**config.mk**
```make
export PLATFORM = ihp-sg13g2
export DESIGN_NAME = serial_pattern_tx_flat
export DESIGN_NICKNAME = d
export VERILOG_FILES = /design/src/rtl/serial_pattern_tx_if.sv /design/src/rtl/serial_pattern_tx.sv /design/src/flat_wrapper.sv
export SDC_FILE = /design/constraint.sdc
export NUM_CORES = 1
export LEC_CHECK = 0
export BUFFER_PORTS_ARGS = -buffer_cell sg13g2_buf_2
export CORE_UTILIZATION = 45
export DETAILED_ROUTE_END_ITERATION = 8
export PLACE_DENSITY_LB_ADDON = 0.2
export SLEW_MARGIN = 20
export SYNTH_ARGS = -nofsm -noshare
export SYNTH_HDL_FRONTEND = slang
export SYNTH_SLANG_ARGS = --single-unit
```
**constraint.sdc**
```tcl
create_clock -name clk -period 1.07 [get_ports clk]
set_clock_uncertainty 0.1 [all_clocks]
set_input_delay 0.0535 -clock clk [delete_from_list [all_inputs] [get_ports clk]]
set_output_delay 0.0535 -clock clk [all_outputs]
set_load 0.005 [all_outputs]
```
**src/rtl/serial_pattern_tx_if.sv**
```systemverilog
// Word-in / bit-out bus of the serial pattern transmitter.
// The master side supplies words; the slave side (the transmitter) drives the status and the serial line.
interface serial_pattern_tx_if #(
  parameter int WIDTH = 8
);
  logic [WIDTH-1:0] data_in;
  logic             valid_in;
  logic             ready_out;
  logic             x_out;
  logic             busy;
  logic             done;
  logic [7:0]       frame_cnt;

  modport master (
    output data_in, valid_in,
    input  ready_out, x_out, busy, done, frame_cnt
  );

  modport slave (
    input  data_in, valid_in,
    output ready_out, x_out, busy, done, frame_cnt
  );
endinterface

```
**src/rtl/serial_pattern_tx.sv**
```systemverilog
// Parallel-to-serial frame transmitter: MSB-first frame of WIDTH bits, then GAP idle-low cycles.
// Moore outputs only; every output is decoded from registered state.
module serial_pattern_tx #(
  parameter int WIDTH = 8,
  parameter int GAP   = 2
) (
  input  logic                clk,
  input  logic                rst,
  serial_pattern_tx_if.slave  bus
);

  localparam int BIT_CW = $clog2(WIDTH);
  localparam int GAP_CW = (GAP > 1) ? $clog2(GAP) : 1;
  localparam logic [BIT_CW-1:0] BIT_LAST = BIT_CW'(WIDTH - 1);
  localparam logic [GAP_CW-1:0] GAP_LAST = GAP_CW'((GAP > 0) ? GAP - 1 : 0);

  typedef enum logic [1:0] {
    S_IDLE  = 2'd0,
    S_SHIFT = 2'd1,
    S_GAP   = 2'd2
  } state_t;

  state_t            r_state;
  state_t            w_next;
  logic [WIDTH-1:0]  r_shift;
  logic [BIT_CW-1:0] r_bit_cnt;
  logic [GAP_CW-1:0] r_gap_cnt;
  logic              r_done;
  logic [7:0]        r_frame_cnt;
  logic              w_accept;
  logic              w_frame_end;
  logic              w_bit_last;
  logic              w_gap_last;

  assign w_bit_last = (r_bit_cnt == BIT_LAST);
  assign w_gap_last = (r_gap_cnt == GAP_LAST);

  always_comb begin
    w_next      = r_state;
    w_accept    = 1'b0;
    w_frame_end = 1'b0;
    case (r_state)
      S_IDLE: begin
        if (bus.valid_in) begin
          w_accept = 1'b1;
          w_next   = S_SHIFT;
        end
      end
      S_SHIFT: begin
        if (w_bit_last) begin
          if (GAP == 0) begin
            w_next      = S_IDLE;
            w_frame_end = 1'b1;
          end else begin
            w_next = S_GAP;
          end
        end
      end
      S_GAP: begin
        if (w_gap_last) begin
          w_next      = S_IDLE;
          w_frame_end = 1'b1;
        end
      end
      default: w_next = S_IDLE;
    endcase
  end

  always_ff @(posedge clk) begin
    if (rst) begin
      r_state     <= S_IDLE;
      r_shift     <= '0;
      r_bit_cnt   <= '0;
      r_gap_cnt   <= '0;
      r_done      <= 1'b0;
      r_frame_cnt <= 8'd0;
    end else begin
      r_state <= w_next;
      r_done  <= w_frame_end;
      if (w_frame_end)
        r_frame_cnt <= r_frame_cnt + 8'd1;
      // Counters return to zero on their last value so they never wrap past their range.
      if (w_accept) begin
        r_shift   <= bus.data_in;
        r_bit_cnt <= '0;
      end else if (r_state == S_SHIFT) begin
        r_shift   <= {r_shift[WIDTH-2:0], 1'b0};
        r_bit_cnt <= w_bit_last ? '0 : r_bit_cnt + 1'b1;
      end
      if (r_state == S_GAP)
        r_gap_cnt <= w_gap_last ? '0 : r_gap_cnt + 1'b1;
      else
        r_gap_cnt <= '0;
    end
  end

  assign bus.ready_out = (r_state == S_IDLE);
  assign bus.busy      = (r_state != S_IDLE);
  assign bus.x_out     = (r_state == S_SHIFT) & r_shift[WIDTH-1];
  assign bus.done      = r_done;
  assign bus.frame_cnt = r_frame_cnt;

endmodule

```
**src/flat_wrapper.sv**
```systemverilog
// flat-port wrapper written by rule: the top's interface ports become plain ports
module serial_pattern_tx_flat 
#(
  parameter int WIDTH = 8,
  parameter int GAP   = 2
)
  (clk, rst, bus_data_in, bus_valid_in, bus_ready_out, bus_x_out, bus_busy, bus_done, bus_frame_cnt);
  serial_pattern_tx_if #(.WIDTH(WIDTH)) bus_i ();
  input  logic clk;
  input  logic rst;
  input wire logic [$bits(bus_i.data_in)-1:0] bus_data_in;
  input wire logic [$bits(bus_i.valid_in)-1:0] bus_valid_in;
  output wire logic [$bits(bus_i.ready_out)-1:0] bus_ready_out;
  output wire logic [$bits(bus_i.x_out)-1:0] bus_x_out;
  output wire logic [$bits(bus_i.busy)-1:0] bus_busy;
  output wire logic [$bits(bus_i.done)-1:0] bus_done;
  output wire logic [$bits(bus_i.frame_cnt)-1:0] bus_frame_cnt;
  assign bus_i.data_in = bus_data_in;
  assign bus_i.valid_in = bus_valid_in;
  assign bus_ready_out = bus_i.ready_out;
  assign bus_x_out = bus_i.x_out;
  assign bus_busy = bus_i.busy;
  assign bus_done = bus_i.done;
  assign bus_frame_cnt = bus_i.frame_cnt;
  serial_pattern_tx #(.WIDTH(WIDTH), .GAP(GAP)) u_core (.clk(clk), .rst(rst), .bus(bus_i));
endmodule
```
==> impl_metrics.xml, run 1 <==
<?xml version="1.0" encoding="UTF-8"?>
<metrics>
  <group name="die">
    <metric name="die_area" unit="um2">10100</metric>
    <metric name="pin_count" unit="">23</metric>
    <metric name="row_count" unit="">16</metric>
    <metric name="core_region_area" unit="um2">3950</metric>
    <metric name="floorplan.tapcells" unit="">0</metric>
    <metric name="fp.dieH" unit="um">101</metric>
    <metric name="die_x" unit="um">101</metric>
    <metric name="initial_utilization" unit="">0.491</metric>
  </group>
  <group name="sta">
    <metric name="period_needed" unit="ns">1.01</metric>
    <metric name="max_slew.worst_pin.slew" unit="ns">0.175</metric>
    <metric name="fmaxAchievable" unit="MHz">994</metric>
    <metric name="fin_crit_sh" unit="">0.940</metric>
    <metric name="setup_slack" unit="ns">0.0641</metric>
    <metric name="finalSetupTns" unit="ns">0</metric>
    <metric name="maxSlewHeadroom" unit="">0.930</metric>
    <metric name="final-setup-viol-count" unit="">0</metric>
    <metric name="hold_viol_final" unit="">0</metric>
    <metric name="unrepaired_setup_endpoints_after_global_routing" unit="">false</metric>
    <metric name="fanout_violations" unit="">0</metric>
    <metric name="max_slew_vio_count" unit="">0</metric>
    <metric name="holdWs" unit="ns">0.0509</metric>
  </group>
  <group name="final_layout">
    <metric name="instances_no_fill" unit="">173</metric>
    <metric name="n_fill_cell" unit="">200</metric>
    <metric name="core_util_final" unit="">0.647</metric>
    <metric name="final_layout_size_suffix_gt1_frac" unit="">0.220</metric>
    <metric name="final_common_cell" unit="">sg13g2_buf_2</metric>
    <metric name="fin_nets" unit="">185</metric>
    <metric name="layout.cells.most_common_list" unit="">sg13g2_buf_2 (30), sg13g2_tiehi (23), sg13g2_dfrbpq_1 (21), sg13g2_nor2_1 (13), sg13g2_nand2_1 (12)</metric>
    <metric name="insertedDiodeCount" unit="">0</metric>
    <metric name="post-route-cell-area" unit="um2">2550</metric>
    <metric name="areaGrowthSynthToFinish" unit="%">31.8</metric>
  </group>
  <group name="clock_network">
    <metric name="level_count_of_the_clock_h_tree" unit="">2</metric>
    <metric name="numClockSinks" unit="">23</metric>
    <metric name="cts_buffers" unit="">5</metric>
    <metric name="ctsLongestPathBuffers" unit="">2</metric>
    <metric name="path_clk_slew" unit="ns">0.06</metric>
    <metric name="worst_skew_pair.late_latency" unit="ns">0.19</metric>
    <metric name="tritoncts_clock_tree" unit="">done</metric>
    <metric name="clockRootBuffer" unit="">sg13g2_buf_2</metric>
  </group>
  <group name="setup_path">
    <metric name="worst_path_largest_cell_delay" unit="ns">0.23</metric>
    <metric name="worst-endpoint-arrival" unit="ns">0.96</metric>
    <metric name="slowest_stage" unit="">sg13g2_dfrbpq_2</metric>
    <metric name="crit_path_cell_trace" unit="">nor2b_2 &gt; buf_2 &gt; nand3_1 &gt; xor2_1 &gt; nor3_1</metric>
    <metric name="worstSetupEndpointType" unit="">register</metric>
    <metric name="worstSetupPathType" unit="">reg2reg</metric>
    <metric name="critical_path.reg2reg.startpoint" unit="">u_core.r_state[0]$_SDFFE_PP0P_</metric>
    <metric name="crit_end" unit="">u_core.r_bit_cnt[2]$_SDFFE_PP0P_</metric>
    <metric name="r2r.worst_path.cells" unit="">5</metric>
    <metric name="critical_path.top_delay_family" unit="">simple AND/OR/NAND/NOR gates</metric>
    <metric name="timing.rr.end" unit="">u_core.r_bit_cnt[2]$_SDFFE_PP0P_</metric>
    <metric name="worst-path-stages" unit="">5</metric>
    <metric name="worst-r2r-setup-slack" unit="ns">0.06</metric>
    <metric name="crit_start" unit="">u_core.r_state[0]$_SDFFE_PP0P_</metric>
    <metric name="worst-endpoint-required" unit="ns">1.03</metric>
    <metric name="critical_path.startpoint_type" unit="">register</metric>
    <metric name="critical_path.max_fanout" unit="">6</metric>
    <metric name="timing.critical_path.buf_inv" unit="">1</metric>
  </group>
  <group name="routing">
    <metric name="drc_errors" unit="">0</metric>
    <metric name="detail_route.first_pass.iterations" unit="">4</metric>
    <metric name="wirelength" unit="mm">3.20</metric>
    <metric name="routed-via-count" unit="">851</metric>
    <metric name="viasPerCell" unit="">4.92</metric>
    <metric name="routed_wirelength_normalized_by_instance_count" unit="um">18.5</metric>
    <metric name="drt_first_iter_violations" unit="">22</metric>
    <metric name="final_ant_viol_nets" unit="">0</metric>
  </group>
  <group name="power_and_ir_drop">
    <metric name="irDropWorstVdd" unit="V">0.00440</metric>
    <metric name="power.net_switching" unit="mW">0.238</metric>
    <metric name="comb_power_share" unit="">0.073</metric>
    <metric name="power-per-cell-area" unit="nW/um2">618</metric>
    <metric name="power.switching_fraction" unit="">0.151</metric>
    <metric name="clkPwrFrac" unit="">0.170</metric>
    <metric name="power_report.internal_total" unit="mW">1.34</metric>
    <metric name="p_seq_frac" unit="">0.757</metric>
    <metric name="leakage" unit="nW">101</metric>
    <metric name="fin_total_pwr" unit="mW">1.58</metric>
  </group>
  <group name="run">
    <metric name="maxCapViolations" unit="">0</metric>
  </group>
  <group name="logic_synthesis">
    <metric name="synth_seq_cells" unit="">23</metric>
    <metric name="ys_seq_area_frac" unit="">0.582</metric>
    <metric name="post_syn_instances" unit="">107</metric>
    <metric name="synthDominantCellAreaShare" unit="">0.582</metric>
    <metric name="synth_area_leaders" unit="">sg13g2_dfrbpq_1 (58%), sg13g2_xnor2_1 (6.7%), sg13g2_nor2_1 (4.9%)</metric>
    <metric name="netlist_area_pre_place" unit="um2">1940</metric>
    <metric name="synth.avg_cell_area" unit="um2">18.1</metric>
    <metric name="synth.lib_cells_used.distinct" unit="">21</metric>
    <metric name="synth-warning-count" unit="">1</metric>
    <metric name="post-synth-top-area-cell" unit="">sg13g2_dfrbpq_1</metric>
  </group>
  <group name="global_route">
    <metric name="vias_in_the_first_global_route" unit="">892</metric>
    <metric name="number_of_antenna_violations_at_the_first_check_in_global_routing" unit="">0</metric>
    <metric name="global_route_wire_length_before_repair" unit="mm">5.13</metric>
    <metric name="groute.usage.overall" unit="">0.0487</metric>
    <metric name="grt_start_max_net_pins" unit="">9</metric>
    <metric name="grt_overflow" unit="">0</metric>
  </group>
  <group name="status">
    <metric name="status" unit="">finished clean</metric>
  </group>
  <group name="placed_design">
    <metric name="post_dp_cell_area" unit="um2">2320</metric>
    <metric name="gpl.final_weighted_congestion" unit="">0.470</metric>
    <metric name="placed_cells_incl_taps" unit="">156</metric>
    <metric name="dp_worst_setup_slack" unit="ns">0.0394</metric>
    <metric name="dp.final_hpwl" unit="mm">2.37</metric>
    <metric name="numPortBuffers" unit="">22</metric>
  </group>
  <group name="worst_hold_path">
    <metric name="holdCritPathClass" unit="">in2reg</metric>
  </group>
</metrics>
[cell usage after synthesis]
cell type,number
sg13g2_inv_1,6
sg13g2_buf_1,2
sg13g2_nand3b_1,2
sg13g2_tiehi,1
sg13g2_nor4_2,2
sg13g2_xnor2_1,9
sg13g2_a22oi_1,7
sg13g2_or2_1,1
sg13g2_nand3_1,3
sg13g2_nor3_1,7
sg13g2_nor2_1,13
sg13g2_nand2_1,12
sg13g2_o21ai_1,1
sg13g2_nor4_1,1
sg13g2_and2_1,2
sg13g2_nor2b_1,1
sg13g2_a21oi_1,9
sg13g2_buf_8,1
sg13g2_buf_2,2
sg13g2_xor2_1,2
sg13g2_dfrbpq_1,23
[registers in the layout, indices dropped and copies added (netlist names)]
signal and cells:
u_core.bus.frame_cnt 8, u_core.r_gap_cnt 1, u_core.bus.done 1, u_core.r_state 2, u_core.r_shift 8, u_core.r_bit_cnt 3
[power groups by stage]
stage / combinational, mW / sequential, mW / clock, mW
after floorplan: 0.0593 / 1.21 / 0
after global placement: 0.0869 / 1.22 / 0
after detailed placement: 0.0890 / 1.22 / 0
after CTS: 0.112 / 1.19 / 0.286
after global routing: 0.128 / 1.19 / 0.320
final: 0.116 / 1.20 / 0.268
[what timing repair did]
item,CTS,global route
setup buffers,1,1
gates cloned,0,0
pin swaps,0,1
hold buffers,9,0
gates resized for setup,1,4
endpoints found under the setup margin,1,13
hold endpoints to repair,10,0
[area by class of cell]
type                    instances  area (um2)  share of cell area
flip-flops and latches         23        1130               0.442
tie cells                      23         167              0.0653
clock buffers                   5        45.4              0.0178
repair buffers                 43         454               0.178
clock inverters                 1        5.44             0.00213
inverters                       6        32.7              0.0128
multi-input cells              72         720               0.282
[how the worst min path moves through the flow]
stage | from | slack, ns | cells after the start | to
6_report | bus_valid_in | 0.05 | 4 | u_core.r_state[0]$_SDFFE_PP0P_
5_1_grt | bus_valid_in | 0.05 | 4 | u_core.r_state[0]$_SDFFE_PP0P_
4_1_cts | bus_valid_in | 0.07 | 4 | u_core.r_state[0]$_SDFFE_PP0P_
3_5_place_dp | rst | 0.12 | 2 | u_core.bus.done$_SDFF_PP0_
3_3_place_gp | rst | 0.12 | 2 | u_core.bus.done$_SDFF_PP0_
2_1_floorplan | rst | 0.01 | 1 | u_core.r_bit_cnt[0]$_SDFFE_PP0P_
[tightest hold or removal path: stages]
cell	delay, ns
sg13g2_buf_2	0.06
sg13g2_and2_2	0.11
sg13g2_a21oi_1	0.05
sg13g2_nor2_1	0.04
[cell families (layout without fill, tap and decap cells)]
family / Yosys count / count (layout) / synth area share
compound gates: 17 / 17 / 0.0860
xor+xnor: 11 / 11 / 0.0824
other cells: 1 / 23 / 0.00375
buf+inv: 11 / 55 / 0.0459
flops: 23 / 23 / 0.582
simple gates: 44 / 44 / 0.200
[metal layers]
| metal | up-vias | GRT usage | routed length [um] |
|---|---|---|---|
| Metal1 | 483 | - | - |
| Metal2 | 357 | 0.131 | 1840 |
| Metal3 | 11 | 0.0709 | 1310 |
| Metal4 | 0 | 0.000990 | 50 |
| Metal5 | - | 0 | 0 |
(Power assumes the default switching activity.)
==> inputs of run 2 (changes only) <==
Settings changed: ABC_AREA set to 1, GPL_ROUTABILITY_DRIVEN set to 0, SLEW_MARGIN 20 to not set.
==> run 2 against run 1 <==
  * First-iteration DRC count up 36%
  * Critical endpoint is now u_core.bus.frame_cnt[6]$_SDFFE_PP0P_
  * Via count up 6.6%
  * Sequential power about the same
  * Final area down 1.4%
  * Cell count up 5.2%
  * Flip-flop and latch count unchanged
  * Global-route usage down 0.058 points
==> impl_metrics.xml, run 2 <==
<?xml version="1.0" encoding="UTF-8"?>
<metrics>
  <group name="routing">
    <metric name="routed_wirelength_normalized_by_instance_count" unit="um">17.5</metric>
    <metric name="drc_errors" unit="">0</metric>
    <metric name="detail_route.first_pass.iterations" unit="">4</metric>
    <metric name="routed-via-count" unit="">907</metric>
    <metric name="drt_first_iter_violations" unit="">30</metric>
    <metric name="final_ant_viol_nets" unit="">0</metric>
    <metric name="wirelength" unit="mm">3.18</metric>
    <metric name="viasPerCell" unit="">4.98</metric>
  </group>
  <group name="setup_path">
    <metric name="critical_path.reg2reg.startpoint" unit="">u_core.bus.frame_cnt[1]$_SDFFE_PP0P_</metric>
    <metric name="timing.rr.end" unit="">u_core.bus.frame_cnt[6]$_SDFFE_PP0P_</metric>
    <metric name="worstSetupPathType" unit="">reg2reg</metric>
    <metric name="slowest_stage" unit="">sg13g2_dfrbpq_1</metric>
    <metric name="critical_path.max_fanout" unit="">3</metric>
    <metric name="worst-endpoint-arrival" unit="ns">0.98</metric>
    <metric name="worst-endpoint-required" unit="ns">1.04</metric>
    <metric name="worst-r2r-setup-slack" unit="ns">0.06</metric>
    <metric name="worstSetupEndpointType" unit="">register</metric>
    <metric name="r2r.worst_path.cells" unit="">6</metric>
    <metric name="worst_path_largest_cell_delay" unit="ns">0.23</metric>
    <metric name="crit_path_cell_trace" unit="">nand2_2 &gt; nor3_2 &gt; nand3_1 &gt; inv_1 &gt; nor2_1 &gt; nor3_1</metric>
    <metric name="timing.critical_path.buf_inv" unit="">1</metric>
    <metric name="critical_path.top_delay_family" unit="">simple AND/OR/NAND/NOR gates</metric>
    <metric name="critical_path.startpoint_type" unit="">register</metric>
  </group>
  <group name="sta">
    <metric name="finalSetupTns" unit="ns">0</metric>
    <metric name="fanout_violations" unit="">0</metric>
    <metric name="max_slew_vio_count" unit="">0</metric>
    <metric name="max_slew.worst_pin.slew" unit="ns">0.151</metric>
    <metric name="maxSlewHeadroom" unit="">0.940</metric>
    <metric name="setup_slack" unit="ns">0.0633</metric>
    <metric name="period_needed" unit="ns">1.01</metric>
    <metric name="fmaxAchievable" unit="MHz">993</metric>
    <metric name="hold_viol_final" unit="">0</metric>
    <metric name="fin_crit_sh" unit="">0.941</metric>
    <metric name="final-setup-viol-count" unit="">0</metric>
  </group>
  <group name="power_and_ir_drop">
    <metric name="p_seq_frac" unit="">0.754</metric>
    <metric name="leakage" unit="nW">98.0</metric>
    <metric name="clkPwrFrac" unit="">0.173</metric>
    <metric name="fin_total_pwr" unit="mW">1.58</metric>
    <metric name="power-per-cell-area" unit="nW/um2">629</metric>
    <metric name="comb_power_share" unit="">0.073</metric>
    <metric name="power.switching_fraction" unit="">0.156</metric>
    <metric name="power_report.internal_total" unit="mW">1.34</metric>
    <metric name="irDropWorstVdd" unit="V">0.0117</metric>
    <metric name="power.net_switching" unit="mW">0.247</metric>
  </group>
  <group name="clock_network">
    <metric name="cts_buffers" unit="">5</metric>
    <metric name="numClockSinks" unit="">23</metric>
    <metric name="path_clk_slew" unit="ns">0.07</metric>
    <metric name="level_count_of_the_clock_h_tree" unit="">2</metric>
    <metric name="tritoncts_clock_tree" unit="">done</metric>
    <metric name="clockRootBuffer" unit="">sg13g2_buf_2</metric>
    <metric name="ctsLongestPathBuffers" unit="">2</metric>
    <metric name="worst_skew_pair.late_latency" unit="ns">0.20</metric>
  </group>
  <group name="final_layout">
    <metric name="final_layout_size_suffix_gt1_frac" unit="">0.203</metric>
    <metric name="fin_nets" unit="">194</metric>
    <metric name="core_util_final" unit="">0.647</metric>
    <metric name="layout.cells.most_common_list" unit="">sg13g2_buf_2 (27), sg13g2_tiehi (23), sg13g2_dfrbpq_1 (21), sg13g2_nand2_1 (16), sg13g2_nor2_1 (14)</metric>
    <metric name="instances_no_fill" unit="">182</metric>
    <metric name="insertedDiodeCount" unit="">0</metric>
    <metric name="areaGrowthSynthToFinish" unit="%">33.7</metric>
    <metric name="final_common_cell" unit="">sg13g2_buf_2</metric>
    <metric name="n_fill_cell" unit="">201</metric>
  </group>
  <group name="worst_hold_path">
    <metric name="worst_hold_startpoint" unit="">bus_valid_in</metric>
    <metric name="hold_depth" unit="">4</metric>
    <metric name="holdCritPathClass" unit="">in2reg</metric>
    <metric name="hold_path_end" unit="">u_core.r_state[0]$_SDFFE_PP0P_</metric>
  </group>
  <group name="logic_synthesis">
    <metric name="synthDominantCellAreaShare" unit="">0.598</metric>
    <metric name="post-synth-top-area-cell" unit="">sg13g2_dfrbpq_1</metric>
    <metric name="synth.lib_cells_used.distinct" unit="">19</metric>
    <metric name="netlist_area_pre_place" unit="um2">1880</metric>
    <metric name="synth_most_common_cell" unit="">sg13g2_dfrbpq_1</metric>
    <metric name="synth-main-ff-cell" unit="">sg13g2_dfrbpq_1</metric>
    <metric name="synth_area_leaders" unit="">sg13g2_dfrbpq_1 (60%), sg13g2_nand2_1 (6.9%), sg13g2_nor3_1 (6.3%)</metric>
    <metric name="synth_top_cells_by_count" unit="">sg13g2_dfrbpq_1 (23), sg13g2_nand2_1 (18), sg13g2_nor2_1 (15), sg13g2_nor3_1 (13), sg13g2_inv_1 (10)</metric>
    <metric name="ys_seq_area_frac" unit="">0.598</metric>
    <metric name="synth-warning-count" unit="">1</metric>
    <metric name="post_syn_instances" unit="">115</metric>
    <metric name="synth.avg_cell_area" unit="um2">16.4</metric>
    <metric name="synth_seq_cells" unit="">23</metric>
  </group>
  <group name="placed_design">
    <metric name="dp.final_hpwl" unit="mm">2.46</metric>
    <metric name="dp_worst_setup_slack" unit="ns">0.0290</metric>
    <metric name="numPortBuffers" unit="">22</metric>
    <metric name="placed_cells_incl_taps" unit="">165</metric>
  </group>
  <group name="die">
    <metric name="pin_count" unit="">23</metric>
    <metric name="die_x" unit="um">99.7</metric>
    <metric name="row_count" unit="">16</metric>
    <metric name="die_area" unit="um2">9940</metric>
    <metric name="core_region_area" unit="um2">3890</metric>
    <metric name="fp.dieH" unit="um">99.7</metric>
    <metric name="initial_utilization" unit="">0.484</metric>
    <metric name="floorplan.tapcells" unit="">0</metric>
  </group>
  <group name="global_route">
    <metric name="global_route_wire_length_before_repair" unit="mm">5.06</metric>
    <metric name="grt_overflow" unit="">0</metric>
    <metric name="groute.usage.overall" unit="">0.0481</metric>
    <metric name="vias_in_the_first_global_route" unit="">946</metric>
    <metric name="grt_start_max_net_pins" unit="">9</metric>
    <metric name="number_of_antenna_violations_at_the_first_check_in_global_routing" unit="">0</metric>
  </group>
  <group name="run">
    <metric name="maxCapViolations" unit="">0</metric>
  </group>
  <group name="status">
    <metric name="status" unit="">finished clean</metric>
  </group>
</metrics>
-- run 2: cell type report --
| type | count | area [um2] | share of cell area |
|---|---|---|---|
| clock buffers | 5 | 45.4 | 0.0180 |
| tie cells | 23 | 167 | 0.0663 |
| multi-input cells | 75 | 664 | 0.264 |
| clock inverters | 1 | 5.44 | 0.00216 |
| inverters | 13 | 79.8 | 0.0317 |
| repair buffers | 42 | 426 | 0.169 |
| flip-flops and latches | 23 | 1130 | 0.449 |
-- run 2: power groups by stage --
stage,clock (mW),sequential (mW),combinational [mW]
2_1_floorplan,0,1.21,0.0561
3_3_place_gp,0,1.21,0.0890
3_5_place_dp,0,1.22,0.0900
4_1_cts,0.284,1.19,0.111
5_1_grt,0.315,1.19,0.131
6_report,0.274,1.19,0.116
-- run 2: layer usage --
| metal | vias to the layer above | wire length [um] | track usage |
|---|---|---|---|
| Metal1 | 505 | - | - |
| Metal2 | 382 | 1770 | 0.123 |
| Metal3 | 20 | 1250 | 0.0731 |
| Metal5 | - | 0 | 0 |
| Metal4 | 0 | 172 | 0.00351 |
-- run 2: worst max-delay path by stage --
stage	startpoint	to	slack (ns)	depth (start not counted)
2_1_floorplan	u_core.bus.frame_cnt[0]$_SDFFE_PP0P_	u_core.bus.frame_cnt[7]$_SDFFE_PP0P_	0.13	7
3_3_place_gp	u_core.bus.frame_cnt[1]$_SDFFE_PP0P_	u_core.bus.frame_cnt[6]$_SDFFE_PP0P_	0.06	6
3_5_place_dp	u_core.bus.frame_cnt[1]$_SDFFE_PP0P_	u_core.bus.frame_cnt[6]$_SDFFE_PP0P_	0.03	6
4_1_cts	u_core.bus.frame_cnt[1]$_SDFFE_PP0P_	u_core.bus.frame_cnt[6]$_SDFFE_PP0P_	0.003	6
5_1_grt	u_core.bus.frame_cnt[1]$_SDFFE_PP0P_	u_core.bus.frame_cnt[7]$_SDFFE_PP0P_	-0.02	7
6_report	u_core.bus.frame_cnt[1]$_SDFFE_PP0P_	u_core.bus.frame_cnt[6]$_SDFFE_PP0P_	0.06	6
-- run 2: cells by family (layout without fill, tap and decap cells) --
kind of cell    Yosys count  in the layout  synth area share
compound gates           16             16            0.0846
xor+xnor                  1              1           0.00771
buf+inv                  16             61            0.0549
flops                    23             23             0.598
other cells               1             23           0.00385
simple gates             58             58             0.251
-- run 2: per-stage QoR --
| stage | area [um2] | hold slack [ns] |
|---|---|---|
| 2_1_floorplan | 2040 | 0.0725 |
| 3_3_place_gp | 2280 | 0.157 |
| 3_5_place_dp | 2280 | 0.156 |
| 4_1_cts | 2490 | 0.0533 |
| 5_1_grt | 2520 | 0.0258 |
| 6_report | 2520 | 0.0351 |
-- run 2: timing repair --
action	4_1_cts	5_1_grt
setup buffers	0	2
pin swaps	0	3
gates resized for setup	1	5
hold endpoints to repair	10	0
hold buffers	9	0
endpoints found under the setup margin	1	7
-- run 2: worst min-delay path: stages --
cell and delay (ns):
sg13g2_buf_2 0.06, sg13g2_nand2_2 0.04, sg13g2_buf_1 0.08, sg13g2_a21oi_1 0.06
==> inputs of run 3 (changes only) <==
Settings changed: SETUP_SLACK_MARGIN set to 0.4.
==> run 3 against run 2 <==
  * The run now ends with negative hold slack unresolved
  * Via count up 7.3%
  * Count of clock-buffer cells in the layout up 1
  * Core utilization up 5.7 points
  * Cell count up 6.0%
  * Wire length up 17%
  * Sequential power about the same
  * Maximum frequency up 5.0%
  * Die area unchanged
  * Clock power up 7.7%
  * Final area up 8.9%
  * Global-route usage up 0.54 points
  * Highest routed layer unchanged
==> impl_metrics.xml, run 3 (synthesized netlist as in run 2, its figures left out) <==
<?xml version="1.0" encoding="UTF-8"?>
<metrics>
  <group name="routing">
    <metric name="wirelength" unit="mm">3.72</metric>
    <metric name="viasPerCell" unit="">5.04</metric>
    <metric name="drt_first_iter_violations" unit="">60</metric>
    <metric name="final_ant_viol_nets" unit="">0</metric>
    <metric name="drc_errors" unit="">0</metric>
    <metric name="routed-via-count" unit="">973</metric>
    <metric name="routed_wirelength_normalized_by_instance_count" unit="um">19.3</metric>
    <metric name="detail_route.first_pass.iterations" unit="">4</metric>
  </group>
  <group name="clock_network">
    <metric name="path_clk_slew" unit="ns">0.07</metric>
    <metric name="cts_buffers" unit="">5</metric>
    <metric name="ctsLongestPathBuffers" unit="">2</metric>
    <metric name="clockRootBuffer" unit="">sg13g2_buf_2</metric>
    <metric name="tritoncts_clock_tree" unit="">done</metric>
    <metric name="worst_skew_pair.late_latency" unit="ns">0.20</metric>
    <metric name="numClockSinks" unit="">23</metric>
    <metric name="level_count_of_the_clock_h_tree" unit="">2</metric>
  </group>
  <group name="final_layout">
    <metric name="areaGrowthSynthToFinish" unit="%">45.6</metric>
    <metric name="final_layout_size_suffix_gt1_frac" unit="">0.352</metric>
    <metric name="insertedDiodeCount" unit="">0</metric>
    <metric name="fin_nets" unit="">204</metric>
    <metric name="instances_no_fill" unit="">193</metric>
    <metric name="layout.cells.most_common_list" unit="">sg13g2_buf_2 (32), sg13g2_tiehi (23), sg13g2_buf_1 (15), sg13g2_dfrbpq_1 (14)</metric>
    <metric name="area_occupied_by_registers" unit="um2">1140</metric>
    <metric name="final_common_cell" unit="">sg13g2_buf_2</metric>
    <metric name="n_fill_cell" unit="">190</metric>
    <metric name="multiInputGateArea" unit="um2">742</metric>
  </group>
  <group name="status">
    <metric name="status" unit="">finished, violations left</metric>
    <metric name="violations" unit="">negative hold slack</metric>
  </group>
  <group name="global_route">
    <metric name="global_route_wire_length_before_repair" unit="mm">5.72</metric>
    <metric name="groute.usage.overall" unit="">0.0536</metric>
    <metric name="vias_in_the_first_global_route" unit="">1014</metric>
    <metric name="grt_overflow" unit="">0</metric>
    <metric name="number_of_antenna_violations_at_the_first_check_in_global_routing" unit="">0</metric>
    <metric name="grt_start_max_net_pins" unit="">9</metric>
  </group>
  <group name="setup_path">
    <metric name="worstSetupPathType" unit="">reg2reg</metric>
    <metric name="critical_path.startpoint_type" unit="">register</metric>
    <metric name="worstSetupEndpointType" unit="">register</metric>
    <metric name="critical_path.max_fanout" unit="">4</metric>
    <metric name="worst-endpoint-arrival" unit="ns">0.93</metric>
    <metric name="worst-endpoint-required" unit="ns">1.05</metric>
  </group>
  <group name="placed_design">
    <metric name="placed_cells_incl_taps" unit="">162</metric>
    <metric name="dp.final_hpwl" unit="mm">2.47</metric>
    <metric name="numPortBuffers" unit="">22</metric>
  </group>
  <group name="sta">
    <metric name="unrepaired_setup_endpoints_after_global_routing" unit="">true</metric>
    <metric name="final-setup-viol-count" unit="">0</metric>
    <metric name="finalSetupTns" unit="ns">0</metric>
    <metric name="maxSlewHeadroom" unit="">0.931</metric>
    <metric name="max_slew_vio_count" unit="">0</metric>
    <metric name="period_needed" unit="ns">0.959</metric>
    <metric name="fanout_violations" unit="">0</metric>
    <metric name="hold_viol_final" unit="">1</metric>
    <metric name="holdWs" unit="ns">-0.0131</metric>
    <metric name="max_slew.worst_pin.slew" unit="ns">0.172</metric>
    <metric name="fmaxAchievable" unit="MHz">1040</metric>
    <metric name="fin_crit_sh" unit="">0.896</metric>
  </group>
  <group name="power_and_ir_drop">
    <metric name="leakage" unit="nW">87.8</metric>
    <metric name="irDropWorstVdd" unit="V">0.00610</metric>
    <metric name="fin_total_pwr" unit="mW">1.64</metric>
    <metric name="power-per-cell-area" unit="nW/um2">598</metric>
  </group>
  <group name="die">
    <metric name="fp.dieH" unit="um">99.7</metric>
    <metric name="die_x" unit="um">99.7</metric>
    <metric name="floorplan.tapcells" unit="">0</metric>
    <metric name="initial_utilization" unit="">0.484</metric>
    <metric name="row_count" unit="">16</metric>
    <metric name="core_region_area" unit="um2">3890</metric>
    <metric name="die_area" unit="um2">9940</metric>
    <metric name="pin_count" unit="">23</metric>
  </group>
  <group name="run">
    <metric name="maxCapViolations" unit="">0</metric>
  </group>
  <group name="worst_hold_path">
    <metric name="holdCritPathClass" unit="">in2reg</metric>
  </group>
</metrics>
## run 3: final timing paths
kind | start | end | slack (ns) | depth (start not counted)
hold reg to reg | u_core.r_gap_cnt$_SDFF_PP0_ | u_core.r_gap_cnt$_SDFF_PP0_ | 0.18 | 1
setup / recovery | u_core.r_state[0]$_SDFFE_PP0P_ | u_core.bus.frame_cnt[2]$_SDFFE_PP0P_ | 0.11 | 6
setup reg to reg | u_core.r_state[0]$_SDFFE_PP0P_ | u_core.bus.frame_cnt[2]$_SDFFE_PP0P_ | 0.11 | 6
hold / removal | rst | u_core.bus.frame_cnt[7]$_SDFFE_PP0P_ | -0.01 | 4
## run 3: power breakdown
part	total (mW)	internal, mW	switching, mW
Clock	0.295	0.107	0.188
Combinational	0.149	0.0744	0.0743
Sequential	1.20	1.19	0.00961
## run 3: worst max-delay path: stages (launching register included)
cell,delay [ns]
sg13g2_dfrbpq_2,0.21
sg13g2_inv_4,0.03
sg13g2_nand3_1,0.10
sg13g2_buf_2,0.13
sg13g2_nor2_1,0.12
sg13g2_nor2_1,0.06
sg13g2_nor3_1,0.07
## run 3: stage by stage
step                setup slack (ns)  utilization  instance area (um2)
CTS                            0.114        0.668                 2600
finish                         0.111        0.705                 2740
global placement               0.114        0.588                 2290
detailed placement            0.0896        0.588                 2290
floorplan                      0.154            -                 2070
global route                -0.00540        0.705                 2740
## run 3: repair_timing
action,CTS,global route
hold endpoints to repair,10,2
setup buffers,10,5
hold buffers,7,2
pin swaps,4,3
resized for setup,16,17
setup endpoints to repair,26,34
## run 3: final cells by class
cell class,instances,area share
clock buffer,6,0.0192
clock inverter,1,0.00199
inverter,13,0.0331
multi-input combinational,75,0.271
sequential,23,0.417
tie,23,0.0609
timing repair buffer,52,0.197
## run 3: layer usage
layer	wire, um	GRT usage
Metal2	2250	0.141
Metal5	0	0
Metal4	99	0.00200
Metal3	1370	0.0795
